===== config.mk =====
export PLATFORM = asap7
export DESIGN_NAME = scan_shift_reg_flat
export DESIGN_NICKNAME = d
export VERILOG_FILES = /design/src/rtl/scan_shift_reg_if.sv /design/src/rtl/scan_shift_reg.sv /design/src/flat_wrapper.sv
export SDC_FILE = /design/constraint.sdc
export NUM_CORES = 1
export LEC_CHECK = 0
export ABC_AREA = 1
export BUFFER_PORTS_ARGS = -buffer_cell BUFx2_ASAP7_75t_R
export CAP_MARGIN = 20
export CORE_MARGIN = 1.2
export CORE_UTILIZATION = 40
export CORNER = BC
export CTS_CLUSTER_DIAMETER = 40
export DETAILED_ROUTE_END_ITERATION = 8
export MAX_ROUTING_LAYER = M5
export PLACE_DENSITY = 0.63
export RECOVER_POWER = 50
export SYNTH_ARGS = -nofsm -noshare
export SYNTH_HDL_FRONTEND = slang
export SYNTH_SLANG_ARGS = --single-unit

===== constraint.sdc =====
# times in ps, capacitances in fF
create_clock -name clk -period 205 [get_ports clk]
set_input_delay 51.25 -clock clk [delete_from_list [all_inputs] [get_ports clk]]
set_output_delay 51.25 -clock clk [all_outputs]
set_load 0.5 [all_outputs]

===== src/rtl/scan_shift_reg_if.sv =====
// -----------------------------------------------------------------------------
// scan_shift_reg_if
// Control/status bundle for the bar scanner.
//   master : drives ena, mode, div, load, clr; observes the scanner outputs
//   slave  : the scanner itself
// Signals:
//   ena          step enable
//   mode [1:0]   00 bounce, 01 rotate right, 10 rotate left, 11 one-shot right
//   div          prescaler divisor (one step every div+1 enabled cycles)
//   load         synchronous reload of the start position
//   clr          synchronous clear of period_count
//   Q [N-1:0]    bar pattern
//   dir          1 = moving toward LSB
//   tc_lsb       one-cycle pulse on arrival at bit 0
//   tc_msb       one-cycle pulse on arrival flush at bit N-1
//   period_count count of tc_lsb events (wraps)
//   done         one-shot finished (level)
// -----------------------------------------------------------------------------
interface scan_shift_reg_if #(
   parameter int N             = 8,
   parameter int COUNTER_WIDTH = 8,
   parameter int DIV_WIDTH     = 8
);
   logic                     ena;
   logic [1:0]               mode;
   logic [DIV_WIDTH-1:0]     div;
   logic                     load;
   logic                     clr;
   logic [N-1:0]             Q;
   logic                     dir;
   logic                     tc_lsb;
   logic                     tc_msb;
   logic [COUNTER_WIDTH-1:0] period_count;
   logic                     done;

   modport master (
      output ena, mode, div, load, clr,
      input  Q, dir, tc_lsb, tc_msb, period_count, done
   );

   modport slave (
      input  ena, mode, div, load, clr,
      output Q, dir, tc_lsb, tc_msb, period_count, done
   );
endinterface


===== src/rtl/scan_shift_reg.sv =====
// -----------------------------------------------------------------------------
// scan_shift_reg
// Bar scanner: a run of W adjacent ones moves across an N-bit register in one
// of four modes (bounce, rotate right, rotate left, one-shot right sweep).
// Ports:
//   clk   rising-edge clock
//   rsta  asynchronous active-high reset
//   bus   scan_shift_reg_if.slave (ena, mode, div, load, clr in;
//         Q, dir, tc_lsb, tc_msb, period_count, done out)
// Optional feature macro: SCAN_SHIFT_REG_PRESCALER_EN
//   defined   : step prescaler active, one step every div+1 enabled cycles
//   undefined : no prescaler, every enabled cycle is a step, div ignored
// -----------------------------------------------------------------------------
module scan_shift_reg #(
   parameter int N             = 8,
   parameter int W             = 1,
   parameter int COUNTER_WIDTH = 8,
   parameter int DIV_WIDTH     = 8
) (
   input  logic            clk,
   input  logic            rsta,
   scan_shift_reg_if.slave bus
);
   localparam int PW = (N > 2) ? $clog2(N) : 1;
   localparam logic [PW-1:0] P_FLUSH = PW'(N - W);
   localparam logic [PW-1:0] P_TOP   = PW'(N - 1);

   typedef enum logic [1:0] {
      M_BOUNCE  = 2'b00,
      M_ROT_R   = 2'b01,
      M_ROT_L   = 2'b10,
      M_ONESHOT = 2'b11
   } mode_t;

   // W ones rotated left by p (bar may wrap across bit N-1 / bit 0)
   function automatic logic [N-1:0] f_bar(input logic [PW-1:0] p);
      logic [2*N-1:0] v_dbl;
      v_dbl = {{(2*N-W){1'b0}}, {W{1'b1}}} << p;
      return v_dbl[N-1:0] | v_dbl[2*N-1:N];
   endfunction

   logic [PW-1:0]            r_pos;
   logic [N-1:0]             r_q;
   logic                     r_dir;
   logic                     r_done;
   logic                     r_tc_lsb;
   logic                     r_tc_msb;
   logic [COUNTER_WIDTH-1:0] r_pc;
   mode_t                    r_mode;

   mode_t                    w_mode;
   logic                     w_tick;
   logic                     w_step;
   logic                     w_mode_chg;
   logic                     w_down;
   logic [PW-1:0]            w_pos_nxt;
   logic                     w_dir_nxt;
   logic                     w_done_nxt;
   logic                     w_tcl_nxt;
   logic                     w_tcm_nxt;
   logic [COUNTER_WIDTH-1:0] w_pc_nxt;

`ifdef SCAN_SHIFT_REG_PRESCALER_EN
   logic [DIV_WIDTH-1:0] r_psc;

   // >= rather than == so lowering div mid-count cannot stall the scanner
   assign w_tick = (r_psc >= bus.div);

   always_ff @(posedge clk or posedge rsta) begin
      if (rsta)          r_psc <= '0;
      else if (bus.load) r_psc <= '0;
      else if (bus.ena)  r_psc <= w_tick ? '0 : r_psc + DIV_WIDTH'(1);
   end
`else
   logic w_unused_div;
   assign w_tick       = 1'b1;
   assign w_unused_div = ^bus.div;
`endif

   assign w_mode     = mode_t'(bus.mode);
   assign w_mode_chg = (w_mode != r_mode);
   assign w_step     = bus.ena & w_tick & ~bus.load;
   // Bounce direction: beyond the flush point always go down; a stale dir left
   // by a rotate mode at either end is reflected instead of over-running.
   assign w_down     = (r_pos >= P_FLUSH) || (r_dir && (r_pos != '0));

   always_comb begin
      w_pos_nxt  = r_pos;
      w_dir_nxt  = r_dir;
      w_done_nxt = r_done;
      w_tcl_nxt  = 1'b0;
      w_tcm_nxt  = 1'b0;
      if (bus.load) begin
         w_pos_nxt  = P_FLUSH;
         w_dir_nxt  = 1'b1;
         w_done_nxt = 1'b0;
      end else begin
         if (w_mode_chg) w_done_nxt = 1'b0;
         if (w_step) begin
            unique case (w_mode)
               M_BOUNCE: begin
                  if (w_down) begin
                     w_pos_nxt = r_pos - PW'(1);
                     w_dir_nxt = 1'b1;
                     if (r_pos == PW'(1)) begin
                        w_tcl_nxt = 1'b1;
                        w_dir_nxt = 1'b0;
                     end
                  end else begin
                     w_pos_nxt = r_pos + PW'(1);
                     w_dir_nxt = 1'b0;
                     if (w_pos_nxt == P_FLUSH) begin
                        w_tcm_nxt = 1'b1;
                        w_dir_nxt = 1'b1;
                     end
                  end
               end
               M_ROT_R: begin
                  w_pos_nxt = (r_pos == '0) ? P_TOP : r_pos - PW'(1);
                  w_dir_nxt = 1'b1;
                  w_tcl_nxt = (r_pos == PW'(1));
               end
               M_ROT_L: begin
                  w_pos_nxt = (r_pos == P_TOP) ? '0 : r_pos + PW'(1);
                  w_dir_nxt = 1'b0;
                  w_tcm_nxt = (w_pos_nxt == P_FLUSH);
               end
               M_ONESHOT: begin
                  if (!r_done) begin
                     w_pos_nxt = (r_pos == '0) ? P_TOP : r_pos - PW'(1);
                     w_dir_nxt = 1'b1;
                     if (r_pos == PW'(1)) begin
                        w_tcl_nxt  = 1'b1;
                        w_done_nxt = 1'b1;
                     end
                  end
               end
            endcase
         end
      end
      if (bus.clr)        w_pc_nxt = '0;
      else if (w_tcl_nxt) w_pc_nxt = r_pc + COUNTER_WIDTH'(1);
      else                w_pc_nxt = r_pc;
   end

   always_ff @(posedge clk or posedge rsta) begin
      if (rsta) begin
         r_pos    <= P_FLUSH;
         r_q      <= f_bar(P_FLUSH);
         r_dir    <= 1'b1;
         r_done   <= 1'b0;
         r_tc_lsb <= 1'b0;
         r_tc_msb <= 1'b0;
         r_pc     <= '0;
         r_mode   <= M_BOUNCE;
      end else begin
         r_pos    <= w_pos_nxt;
         r_q      <= f_bar(w_pos_nxt);
         r_dir    <= w_dir_nxt;
         r_done   <= w_done_nxt;
         r_tc_lsb <= w_tcl_nxt;
         r_tc_msb <= w_tcm_nxt;
         r_pc     <= w_pc_nxt;
         r_mode   <= w_mode;
      end
   end

   assign bus.Q            = r_q;
   assign bus.dir          = r_dir;
   assign bus.tc_lsb       = r_tc_lsb;
   assign bus.tc_msb       = r_tc_msb;
   assign bus.period_count = r_pc;
   assign bus.done         = r_done;
endmodule


===== src/flat_wrapper.sv =====
// flat-port wrapper written by rule: the top's interface ports become plain ports
module scan_shift_reg_flat 
#(
   parameter int N             = 8,
   parameter int W             = 1,
   parameter int COUNTER_WIDTH = 8,
   parameter int DIV_WIDTH     = 8
)
  (clk, rsta, bus_ena, bus_mode, bus_div, bus_load, bus_clr, bus_Q, bus_dir, bus_tc_lsb, bus_tc_msb, bus_period_count, bus_done);
  scan_shift_reg_if #(.N(N), .COUNTER_WIDTH(COUNTER_WIDTH), .DIV_WIDTH(DIV_WIDTH)) bus_i ();
  input  logic clk;
  input  logic rsta;
  input wire logic [$bits(bus_i.ena)-1:0] bus_ena;
  input wire logic [$bits(bus_i.mode)-1:0] bus_mode;
  input wire logic [$bits(bus_i.div)-1:0] bus_div;
  input wire logic [$bits(bus_i.load)-1:0] bus_load;
  input wire logic [$bits(bus_i.clr)-1:0] bus_clr;
  output wire logic [$bits(bus_i.Q)-1:0] bus_Q;
  output wire logic [$bits(bus_i.dir)-1:0] bus_dir;
  output wire logic [$bits(bus_i.tc_lsb)-1:0] bus_tc_lsb;
  output wire logic [$bits(bus_i.tc_msb)-1:0] bus_tc_msb;
  output wire logic [$bits(bus_i.period_count)-1:0] bus_period_count;
  output wire logic [$bits(bus_i.done)-1:0] bus_done;
  assign bus_i.ena = bus_ena;
  assign bus_i.mode = bus_mode;
  assign bus_i.div = bus_div;
  assign bus_i.load = bus_load;
  assign bus_i.clr = bus_clr;
  assign bus_Q = bus_i.Q;
  assign bus_dir = bus_i.dir;
  assign bus_tc_lsb = bus_i.tc_lsb;
  assign bus_tc_msb = bus_i.tc_msb;
  assign bus_period_count = bus_i.period_count;
  assign bus_done = bus_i.done;
  scan_shift_reg #(.N(N), .W(W), .COUNTER_WIDTH(COUNTER_WIDTH), .DIV_WIDTH(DIV_WIDTH)) u_core (.clk(clk), .rsta(rsta), .bus(bus_i));
endmodule

==> results of run 1 <==
## layer usage
metal / vias to the layer above / wire length, um / global-route usage
M1: 709 / - / -
M2: 976 / 186 / 0.1165
M3: 61 / 216 / 0.09989
M4: 17 / 24 / 0.009865
M5: 0 / 22 / 0.02653
M6: 0 / 0 / -
M7: - / 0 / -
## synthesized netlist by cell type, types with 2 or more instances
cell / count / area [um2]
AO21x1: 9 / 0.7873
NAND3x2: 3 / 0.8748
NAND2x1: 25 / 2.187
INVx1: 35 / 1.531
INVx2: 5 / 0.2916
OA21x2: 3 / 0.3062
NOR3x1: 2 / 0.3208
INVx4: 2 / 0.1750
NAND3x1: 8 / 1.283
OAI21x1: 15 / 1.750
AND3x1: 9 / 0.7873
BUFx6f: 4 / 0.5832
NOR2x2: 8 / 1.166
AOI21x1: 6 / 0.6998
XOR2x2: 5 / 0.8019
NAND2x2: 5 / 0.7290
NOR2x1: 16 / 1.400
DFFASRHQNx1: 25 / 9.477
BUFx3: 3 / 0.2624
## kinds of logic after synthesis
group / share of synthesized area
and+or+nand+nor: 0.3409
buffers and inverters: 0.1217
AOI/OAI and AO/OA: 0.1395
DFF: 0.3597
xor gates and xnor gates: 0.03652
other: 0.001660
## stage by stage
stage	hold WS (ps)	area [um2]	instances
finish	12.59	32.94	327
global route	10.16	32.94	327
CTS	11.11	32.16	319
detailed placement	54.55	31.70	314
floorplan	41.28	27.40	221
global placement	53.50	31.70	314
## how the worst min path moves through the flow
stage | endpoint | slack, ps
3_3_place_gp | u_core.bus.period_count[3] | 53
6_report | u_core.r_mode[1] | 13
3_5_place_dp | u_core.bus.period_count[3] | 55
2_1_floorplan | u_core.r_mode[0] | 41
5_1_grt | u_core.r_mode[1] | 10
4_1_cts | u_core.r_mode[1] | 11
## critical path: cells and delay by family (launching register included)
family	cells	cell delay [ps]
AO/OA/AOI/OAI	2	38
flip-flops	1	48
buffers and inverters	2	41
AND/OR/NAND/NOR	5	57
## layout make-up
class / instances / area [um2] / area share
flip-flops and latches: 25 / 9.477 / 0.2877
clock inverters: 1 / 0.1021 / 0.003099
inverters: 44 / 2.202 / 0.06684
multi-input cells: 118 / 13.62 / 0.4135
repair buffers: 53 / 4.534 / 0.1377
well taps: 58 / 1.691 / 0.05135
tie cells: 25 / 1.094 / 0.03320
clock buffers: 3 / 0.2187 / 0.006640
## where the power goes
group / switching (mW) / leakage [nW] / total (mW) / internal, mW
combinational: 0.0849 / 14.5 / 0.143 / 0.0583
clock: 0.0655 / 0.212 / 0.0903 / 0.0248
sequential: 0.00585 / 2.70 / 0.139 / 0.133
## what timing repair did
item                                    4_1_cts  5_1_grt
resized for setup                             0        3
endpoints found under the setup margin       10       13
gates cloned                                  0        1
pin swaps                                     0       14
setup buffers                                 1        7
## state kept, by name, indices dropped and copies added (netlist names)
signal,flops
u_core.bus.tc_msb,1
u_core.r_mode,2
u_core.bus.period_count,8
u_core.bus.done,1
u_core.bus.dir,1
u_core.r_pos,3
u_core.bus.tc_lsb,1
u_core.bus.Q,8
==> flow_summary_export.csv, run 1 <==
group,metric,value,unit
placement,port_buffers,26,
timing,tightest_slew,91.82,ps
timing,maxSlewHeadroom,0.7131,
critical_path,crit_path_cell_trace,"BUFx6f, AND2x4, NAND2x2, AOI21x1, NOR2x1, OAI21x1, BUFx3, NAND3x1, NAND2x1",
die,coreArea,63.00,um2
critical_path,crit_path_end,"u_core.bus.period_count[2]",
synth,async_flop_share,1.000,
critical_path,regToRegStartpoint,"u_core.r_pos[0]",
critical_path,critPathKind,"flop to flop",
critical_path,cp.arrival,228,ps
routing,dr.first_iter.drc_count,51,
synth,yosysSeqAreaShare,0.3597,
critical_path,r2r-end,"u_core.bus.period_count[2]",
routing,via_per_inst,5.391,
timing,rsz0062_at_grt,"true",
timing,finClkSkew,5.349,ps
power,worst_ir_drop_vdd,3.340,mV
layout,diodes,0,
die,die_area,110.6,um2
min_path,hp-class,"primary input to flop",
routing,drc_errors,0,
clocking,hold_buffers,0,
synth,syn_avg_cell_area,0.1337,um2
clocking,clockBufferDepth,2,
min_path,whs_path_depth,1,
clocking,h-tree-depth,1,
synth,synth_seq_cells,25,
die,die_w,10.52,um
critical_path,cp-start-kind,"flop",
global_routing,track_usage,0.06729,
synth,yosys_most_used_dff,"DFFASRHQNx1",
timing,tns,0,ps
power,leakage,17.38,nW
synth,synth_warnings,1,
routing,routedWlPerCell,1.376,um
synth,synth_cell_types,28,
timing,period_share,0.9874,
layout,mostFrequentLayoutCells,"INVx1, BUFx2, NAND2x1, DFFASRHQNx1, TIEHIx1",
global_routing,globalRouteOverflowTotal,0,
layout,mostFrequentLayoutCell,"INVx1",
critical_path,crit_fanout,7,
clocking,ctsRootBufferMaster,"BUFx2",
global_routing,grt_max_degree,17,
timing,finalHoldViolations,0,
clocking,cts.sinks,25,
clocking,clk_pin_slew,38,ps
placement,post-place-ws,-0.2406,ps
layout,fin_util,0.5228,
run,maxCapViolCount,0,
routing,dr.pass1.iters,2,
routing,vias,1763,
routing,ant_nets,0,
die,io_pins,35,
placement,dp_hpwl,355.4,um
placement,place_congestion,0.5595,
critical_path,slowest_delay,48,ps
critical_path,crit_slowest_cell,"DFFASRHQNx1",
routing,wirelength,450,um
timing,fin_crit,202.4,ps
critical_path,startpoint,"u_core.r_pos[0]",
power,power_density,11300,nW/um2
layout,drive_gt1_frac,0.3457,
critical_path,cp_data_required_time,230,ps
timing,fmax,4940,MHz
layout,fillers,362,
critical_path,rrSetupSlack,3,ps
layout,nNetsFinal,285,
clocking,insertion_delay,40,ps
critical_path,r2r_cells,9,
min_path,hp-start,"bus_mode[1]",
global_routing,grt_pass1_wl,738,um
status,outcome,"completed",
synth,synth_cells,197,
clocking,cts_tree,"built",
timing,drv_slew,0,
power,total_power,372.2,uW
timing,worst_slack,2.577,ps
die,die_h,10.52,um
timing,setup_viol,0,
synth,syn_area,26.35,um2
die,rows,29,
die,start_util,0.4182,
global_routing,grt_pass1_vias,1649,
layout,area_growth,25.01,%
critical_path,end_kind,"flop",
clocking,cts_buffers,3,
No activity file was read; power rests on OpenSTA's default activity.
==> run 2, diff against run 1 <==
--- a/config.mk
+++ b/config.mk
@@ -6,7 +6,7 @@
 export NUM_CORES = 1
 export LEC_CHECK = 0
 export ABC_AREA = 1
-export BUFFER_PORTS_ARGS = -buffer_cell BUFx2_ASAP7_75t_R
+export BUFFER_PORTS_ARGS = -buffer_cell BUFx3_ASAP7_75t_R
 export CAP_MARGIN = 20
 export CORE_MARGIN = 1.2
 export CORE_UTILIZATION = 40
@@ -16,6 +16,7 @@
 export MAX_ROUTING_LAYER = M5
 export PLACE_DENSITY = 0.63
 export RECOVER_POWER = 50
+export SLEW_MARGIN = 5
 export SYNTH_ARGS = -nofsm -noshare
 export SYNTH_HDL_FRONTEND = slang
 export SYNTH_SLANG_ARGS = --single-unit
==> run 2 against run 1 <==
Compared with the run above:
- die area did not move
- clock skew is 0.29 ps higher
- sequential power about the same
- non-clock buffer count is 7 lower
- first-iteration DRC count down 27%
- global-route usage fell by 0.050 points
- final cell count fell by 2.1%
- critical endpoint is now u_core.bus.period_count[3]
==> flow_summary_export.csv, run 2 (synthesized netlist as in run 1, its figures left out) <==
group,metric,value,unit
clocking,cts_tree,"built",
critical_path,crit_fanout,5,
timing,period_share,1.000,
clocking,insertion_delay,40,ps
timing,drv_slew,0,
status,outcome,"completed",
critical_path,cp.arrival,230,ps
die,die_h,10.52,um
routing,ant_nets,0,
layout,diodes,0,
global_routing,grt_max_degree,17,
timing,setup_viol,0,
clocking,cts.sinks,25,
timing,finClkSkew,5.635,ps
clocking,clk_pin_slew,37,ps
timing,finalHoldViolations,0,
global_routing,track_usage,0.06678,
min_path,hp-class,"primary input to flop",
routing,wl_m3,210,um
power,p_clk_frac,0.240,
power,leakage,17.17,nW
critical_path,critPathKind,"flop to flop",
routing,dr.first_iter.drc_count,37,
power,combPwrFrac,0.381,
die,io_pins,35,
routing,drc_errors,0,
routing,via_per_inst,5.353,
routing,routedWlPerCell,1.366,um
routing,vias,1713,
timing,fmax,4878,MHz
placement,dp_hpwl,362.7,um
die,coreArea,63.00,um2
die,start_util,0.4182,
power,total_power,367.7,uW
power,p_int,214.8,uW
routing,m2_length,189,um
die,die_w,10.52,um
layout,mostFrequentLayoutCells,"BUFx3, INVx1, NAND2x1, DFFASRHQNx1, TIEHIx1",
timing,tightest_slew,84.41,ps
critical_path,end_kind,"flop",
placement,port_buffers,26,
routing,m4_length,19,um
die,die_area,110.6,um2
global_routing,globalRouteOverflowTotal,0,
placement,place_congestion,0.5541,
global_routing,grt_pass1_wl,735,um
power,p_sw_frac,0.4159,
timing,fin_crit,205.0,ps
placement,post_dp_cell_area,32.02,um2
power,power_density,11320,nW/um2
layout,stdcell_area,32.48,um2
clocking,clockBufferDepth,2,
run,maxCapViolCount,0,
clocking,ctsRootBufferMaster,"BUFx2",
layout,drive_gt1_frac,0.3282,
timing,worst_hold_slack,21.89,ps
clocking,h-tree-depth,1,
routing,wirelength,437,um
power,power_frac_seq,0.378,
timing,rsz0062_at_grt,"true",
power,worst_ir_drop_vdd,3.126,mV
timing,tns,0,ps
critical_path,cp-start-kind,"flop",
critical_path,cp_data_required_time,230,ps
die,rows,29,
layout,mostFrequentLayoutCell,"BUFx3",
power,power_switching,152.9,uW
timing,maxSlewHeadroom,0.7362,
layout,area_growth,23.30,%
global_routing,grt_pass1_vias,1634,
layout,nNetsFinal,278,
layout,fin_util,0.5156,
clocking,cts_buffers,3,
routing,dr.pass1.iters,2,
run 2: cell type report:
type	instances	area (um2)
fill	376	30.52
sequential	25	9.477
tie	25	1.094
timing repair buffer	46	4.097
clock inverter	1	0.1021
tap	58	1.691
clock buffer	3	0.2187
inverter	44	2.187
multi-input combinational	118	13.62
run 2: worst max-delay path: stages, from the launching register on:
cell         delay (ps)
DFFASRHQNx1          61
BUFx3                22
AND3x1               21
AND3x1               21
OAI21x1              15
BUFx3                21
OA21x2               20
NOR2x2                7
run 2: timing repair:
item / in CTS / in global routing
resized for setup: 1 / 0
setup buffers: 0 / 2
hold buffers: 0 / 0
pin swaps: 4 / 3
endpoints found under the setup margin: 4 / 8
run 2: metal layers:
| layer | GRT usage | share of wire | vias to the layer above |
|---|---|---|---|
| M1 | - | - | 695 |
| M2 | 0.1214 | 0.43 | 943 |
| M3 | 0.09821 | 0.48 | 57 |
| M4 | 0.01060 | 0.043 | 18 |
| M5 | 0.02008 | 0.039 | 0 |
| M6 | - | 0 | 0 |
| M7 | - | 0 | - |
run 2: per-stage QoR:
step	setup slack (ps)	instances
2_1_floorplan	18.25	221
3_3_place_gp	3.284	314
3_5_place_dp	3.100	314
4_1_cts	-1.070	318
5_1_grt	-4.638	320
6_report	0.0004025	320
run 2: power by group through the flow:
stage	Combinational, mW	Sequential [mW]	Clock [mW]
finish	0.140	0.139	0.0883
detailed placement	0.139	0.143	0
global placement	0.138	0.143	0
floorplan	0.109	0.142	0
CTS	0.139	0.139	0.0900
global route	0.148	0.140	0.0955
run 2: worst paths after layout:
| check | end | startpoint | depth (start not counted) | slack, ps |
|---|---|---|---|---|
| hold / removal | u_core.bus.dir | bus_load | 2 | 22 |
| setup reg to reg | u_core.bus.period_count[3] | u_core.r_pos[1] | 7 | 0.0004 |
| setup / recovery | u_core.bus.period_count[3] | u_core.r_pos[1] | 7 | 0.0004 |
| min in group asynchronous | u_core.bus.Q[6] | rsta | 2 | 22 |
| max in group asynchronous | u_core.bus.period_count[0] | rsta | 3 | 116 |
| hold reg to reg | u_core.bus.period_count[3] | u_core.bus.period_count[3] | 2 | 56 |
==> run 3, diff against run 2 <==
--- a/config.mk
+++ b/config.mk
@@ -13,7 +13,6 @@
 export CORNER = BC
 export CTS_CLUSTER_DIAMETER = 40
 export DETAILED_ROUTE_END_ITERATION = 8
-export MAX_ROUTING_LAYER = M5
 export PLACE_DENSITY = 0.63
 export RECOVER_POWER = 50
 export SLEW_MARGIN = 5
==> run 3 against run 2 <==
Compared with the run above:
- final cell count unchanged
- largest power group unchanged
- worst hold slack better by 0.76 ps
- die area unchanged
- first-iteration DRC count up 2.7%
- highest routed layer unchanged
- count of clock-buffer cells in the layout unchanged
- largest cell class unchanged
- sequential power about the same
- sequential share of layout area about the same
==> flow_summary_export.csv, run 3 (synthesized netlist as in run 1, its figures left out) <==
group,metric,value,unit
global_routing,globalRouteOverflowTotal,0,
clocking,clockBufferDepth,2,
critical_path,critPathKind,"flop to flop",
critical_path,cp-start-kind,"flop",
placement,post-place-ws,2.639,ps
global_routing,grt_pass1_wl,741,um
die,die_area,110.6,um2
timing,finalHoldViolations,0,
timing,tightest_slew,92.91,ps
status,outcome,"completed",
die,rows,29,
routing,vias,1714,
routing,m4_length,26,um
routing,top_layer,"M5",
routing,via_per_inst,5.356,
timing,tns,0,ps
die,die_w,10.52,um
timing,worst_slack,4.491,ps
timing,period_share,0.9781,
clocking,cts_buffers,3,
placement,dp_hpwl,359.8,um
power,power_density,11210,nW/um2
min_path,hp-class,"primary input to flop",
routing,routedWlPerCell,1.366,um
critical_path,cp_data_required_time,230,ps
run,maxCapViolCount,0,
critical_path,slowest_delay,47,ps
layout,area_growth,23.24,%
clocking,cts.sinks,25,
timing,drv_slew,0,
routing,ant_nets,0,
die,coreArea,63.00,um2
clocking,h-tree-depth,1,
layout,mostFrequentLayoutCells,"BUFx3, INVx1, NAND2x1, DFFASRHQNx1, TIEHIx1",
routing,dr.first_iter.drc_count,38,
layout,mostFrequentLayoutCell,"BUFx3",
power,worst_ir_drop_vdd,2.677,mV
critical_path,crit_slowest_cell,"DFFASRHQNx1",
routing,wirelength,437,um
clocking,clk_pin_slew,35,ps
timing,finClkSkew,4.537,ps
global_routing,track_usage,0.05188,
layout,drive_gt1_frac,0.3282,
placement,placed_cells,314,
timing,fin_crit,200.5,ps
placement,port_buffers,26,
timing,fmax,4987,MHz
clocking,insertion_delay,39,ps
timing,rsz0062_at_grt,"true",
critical_path,crit_fanout,7,
timing,worst_hold_slack,22.65,ps
critical_path,cp.arrival,226,ps
routing,wl_m3,214,um
global_routing,grt_max_degree,16,
global_routing,grt_pass1_vias,1650,
power,total_power,363.8,uW
power,leakage,17.17,nW
timing,maxSlewHeadroom,0.7096,
critical_path,crit_path_cell_trace,"BUFx6f, AND2x4, NAND2x2, AOI21x1, NOR2x1, OAI21x1, BUFx3, OA21x2, NOR2x2",
clocking,cts_tree,"built",
die,start_util,0.4182,
layout,diodes,0,
timing,setup_viol,0,
critical_path,end_kind,"flop",
clocking,hold_buffers,0,
critical_path,rrSetupSlack,4,ps
layout,fillers,368,
die,io_pins,35,
clocking,ctsRootBufferMaster,"BUFx2",
layout,fin_cells,320,
placement,place_congestion,0.5281,
layout,stdcell_area,32.47,um2
layout,fin_util,0.5154,
die,die_h,10.52,um
routing,drc_errors,0,
placement,post_dp_cell_area,32.02,um2
routing,m2_length,176,um
routing,dr.pass1.iters,3,
layout,nNetsFinal,278,
-- run 3: cell count changes in the layout (fill, tap and decap cells not counted) --
cell,delta
INVx5,-1
INVx4,+1
-- run 3: what timing repair did --
item | in CTS | in global routing
resized for setup | 0 | 1
setup endpoints to repair | 3 | 7
pin swaps | 0 | 5
setup buffers | 1 | 1
endpoints found under the hold margin | 0 | 0
-- run 3: final timing paths --
kind | start | end | cells past startpoint
worst min-delay path | bus_load | u_core.bus.dir | 2
max in group asynchronous | rsta | u_core.bus.done | 3
worst min register to register | u_core.bus.period_count[3] | u_core.bus.period_count[3] | 2
worst max register to register | u_core.r_pos[0] | u_core.bus.period_count[3] | 9
min in group asynchronous | rsta | u_core.bus.Q[2] | 2
worst max-delay path | u_core.r_pos[0] | u_core.bus.period_count[3] | 9
-- run 3: worst max-delay path, delay by kind of cell, from the launching register on --
family | cells | cell delay, ps
compound gates | 3 | 47
buf+inv | 2 | 40
flops | 1 | 47
simple gates | 4 | 48
-- run 3: layer usage --
| metal | vias to the layer above | track usage |
|---|---|---|
| M7 | - | 0 |
| M6 | 0 | 0 |
| M5 | 0 | 0.02349 |
| M4 | 18 | 0.01242 |
| M3 | 61 | 0.09933 |
| M2 | 940 | 0.1183 |
| M1 | 695 | - |
-- run 3: power by group --
| group | internal (mW) | total (mW) | switching (mW) |
|---|---|---|---|
| logic | 0.0568 | 0.140 | 0.0833 |
| clock network | 0.0236 | 0.0846 | 0.0610 |
| registers | 0.133 | 0.139 | 0.00626 |
-- run 3: cell type report --
cell class                 instances  area (um2)  area share
multi-input combinational        118       13.62      0.4194
tap                               58       1.691     0.05209
clock inverter                     1     0.08748    0.002694
timing repair buffer              46       4.097      0.1262
clock buffer                       3      0.2187    0.006736
tie                               25       1.094     0.03368
sequential                        25       9.477      0.2919
inverter                          44       2.187     0.06736
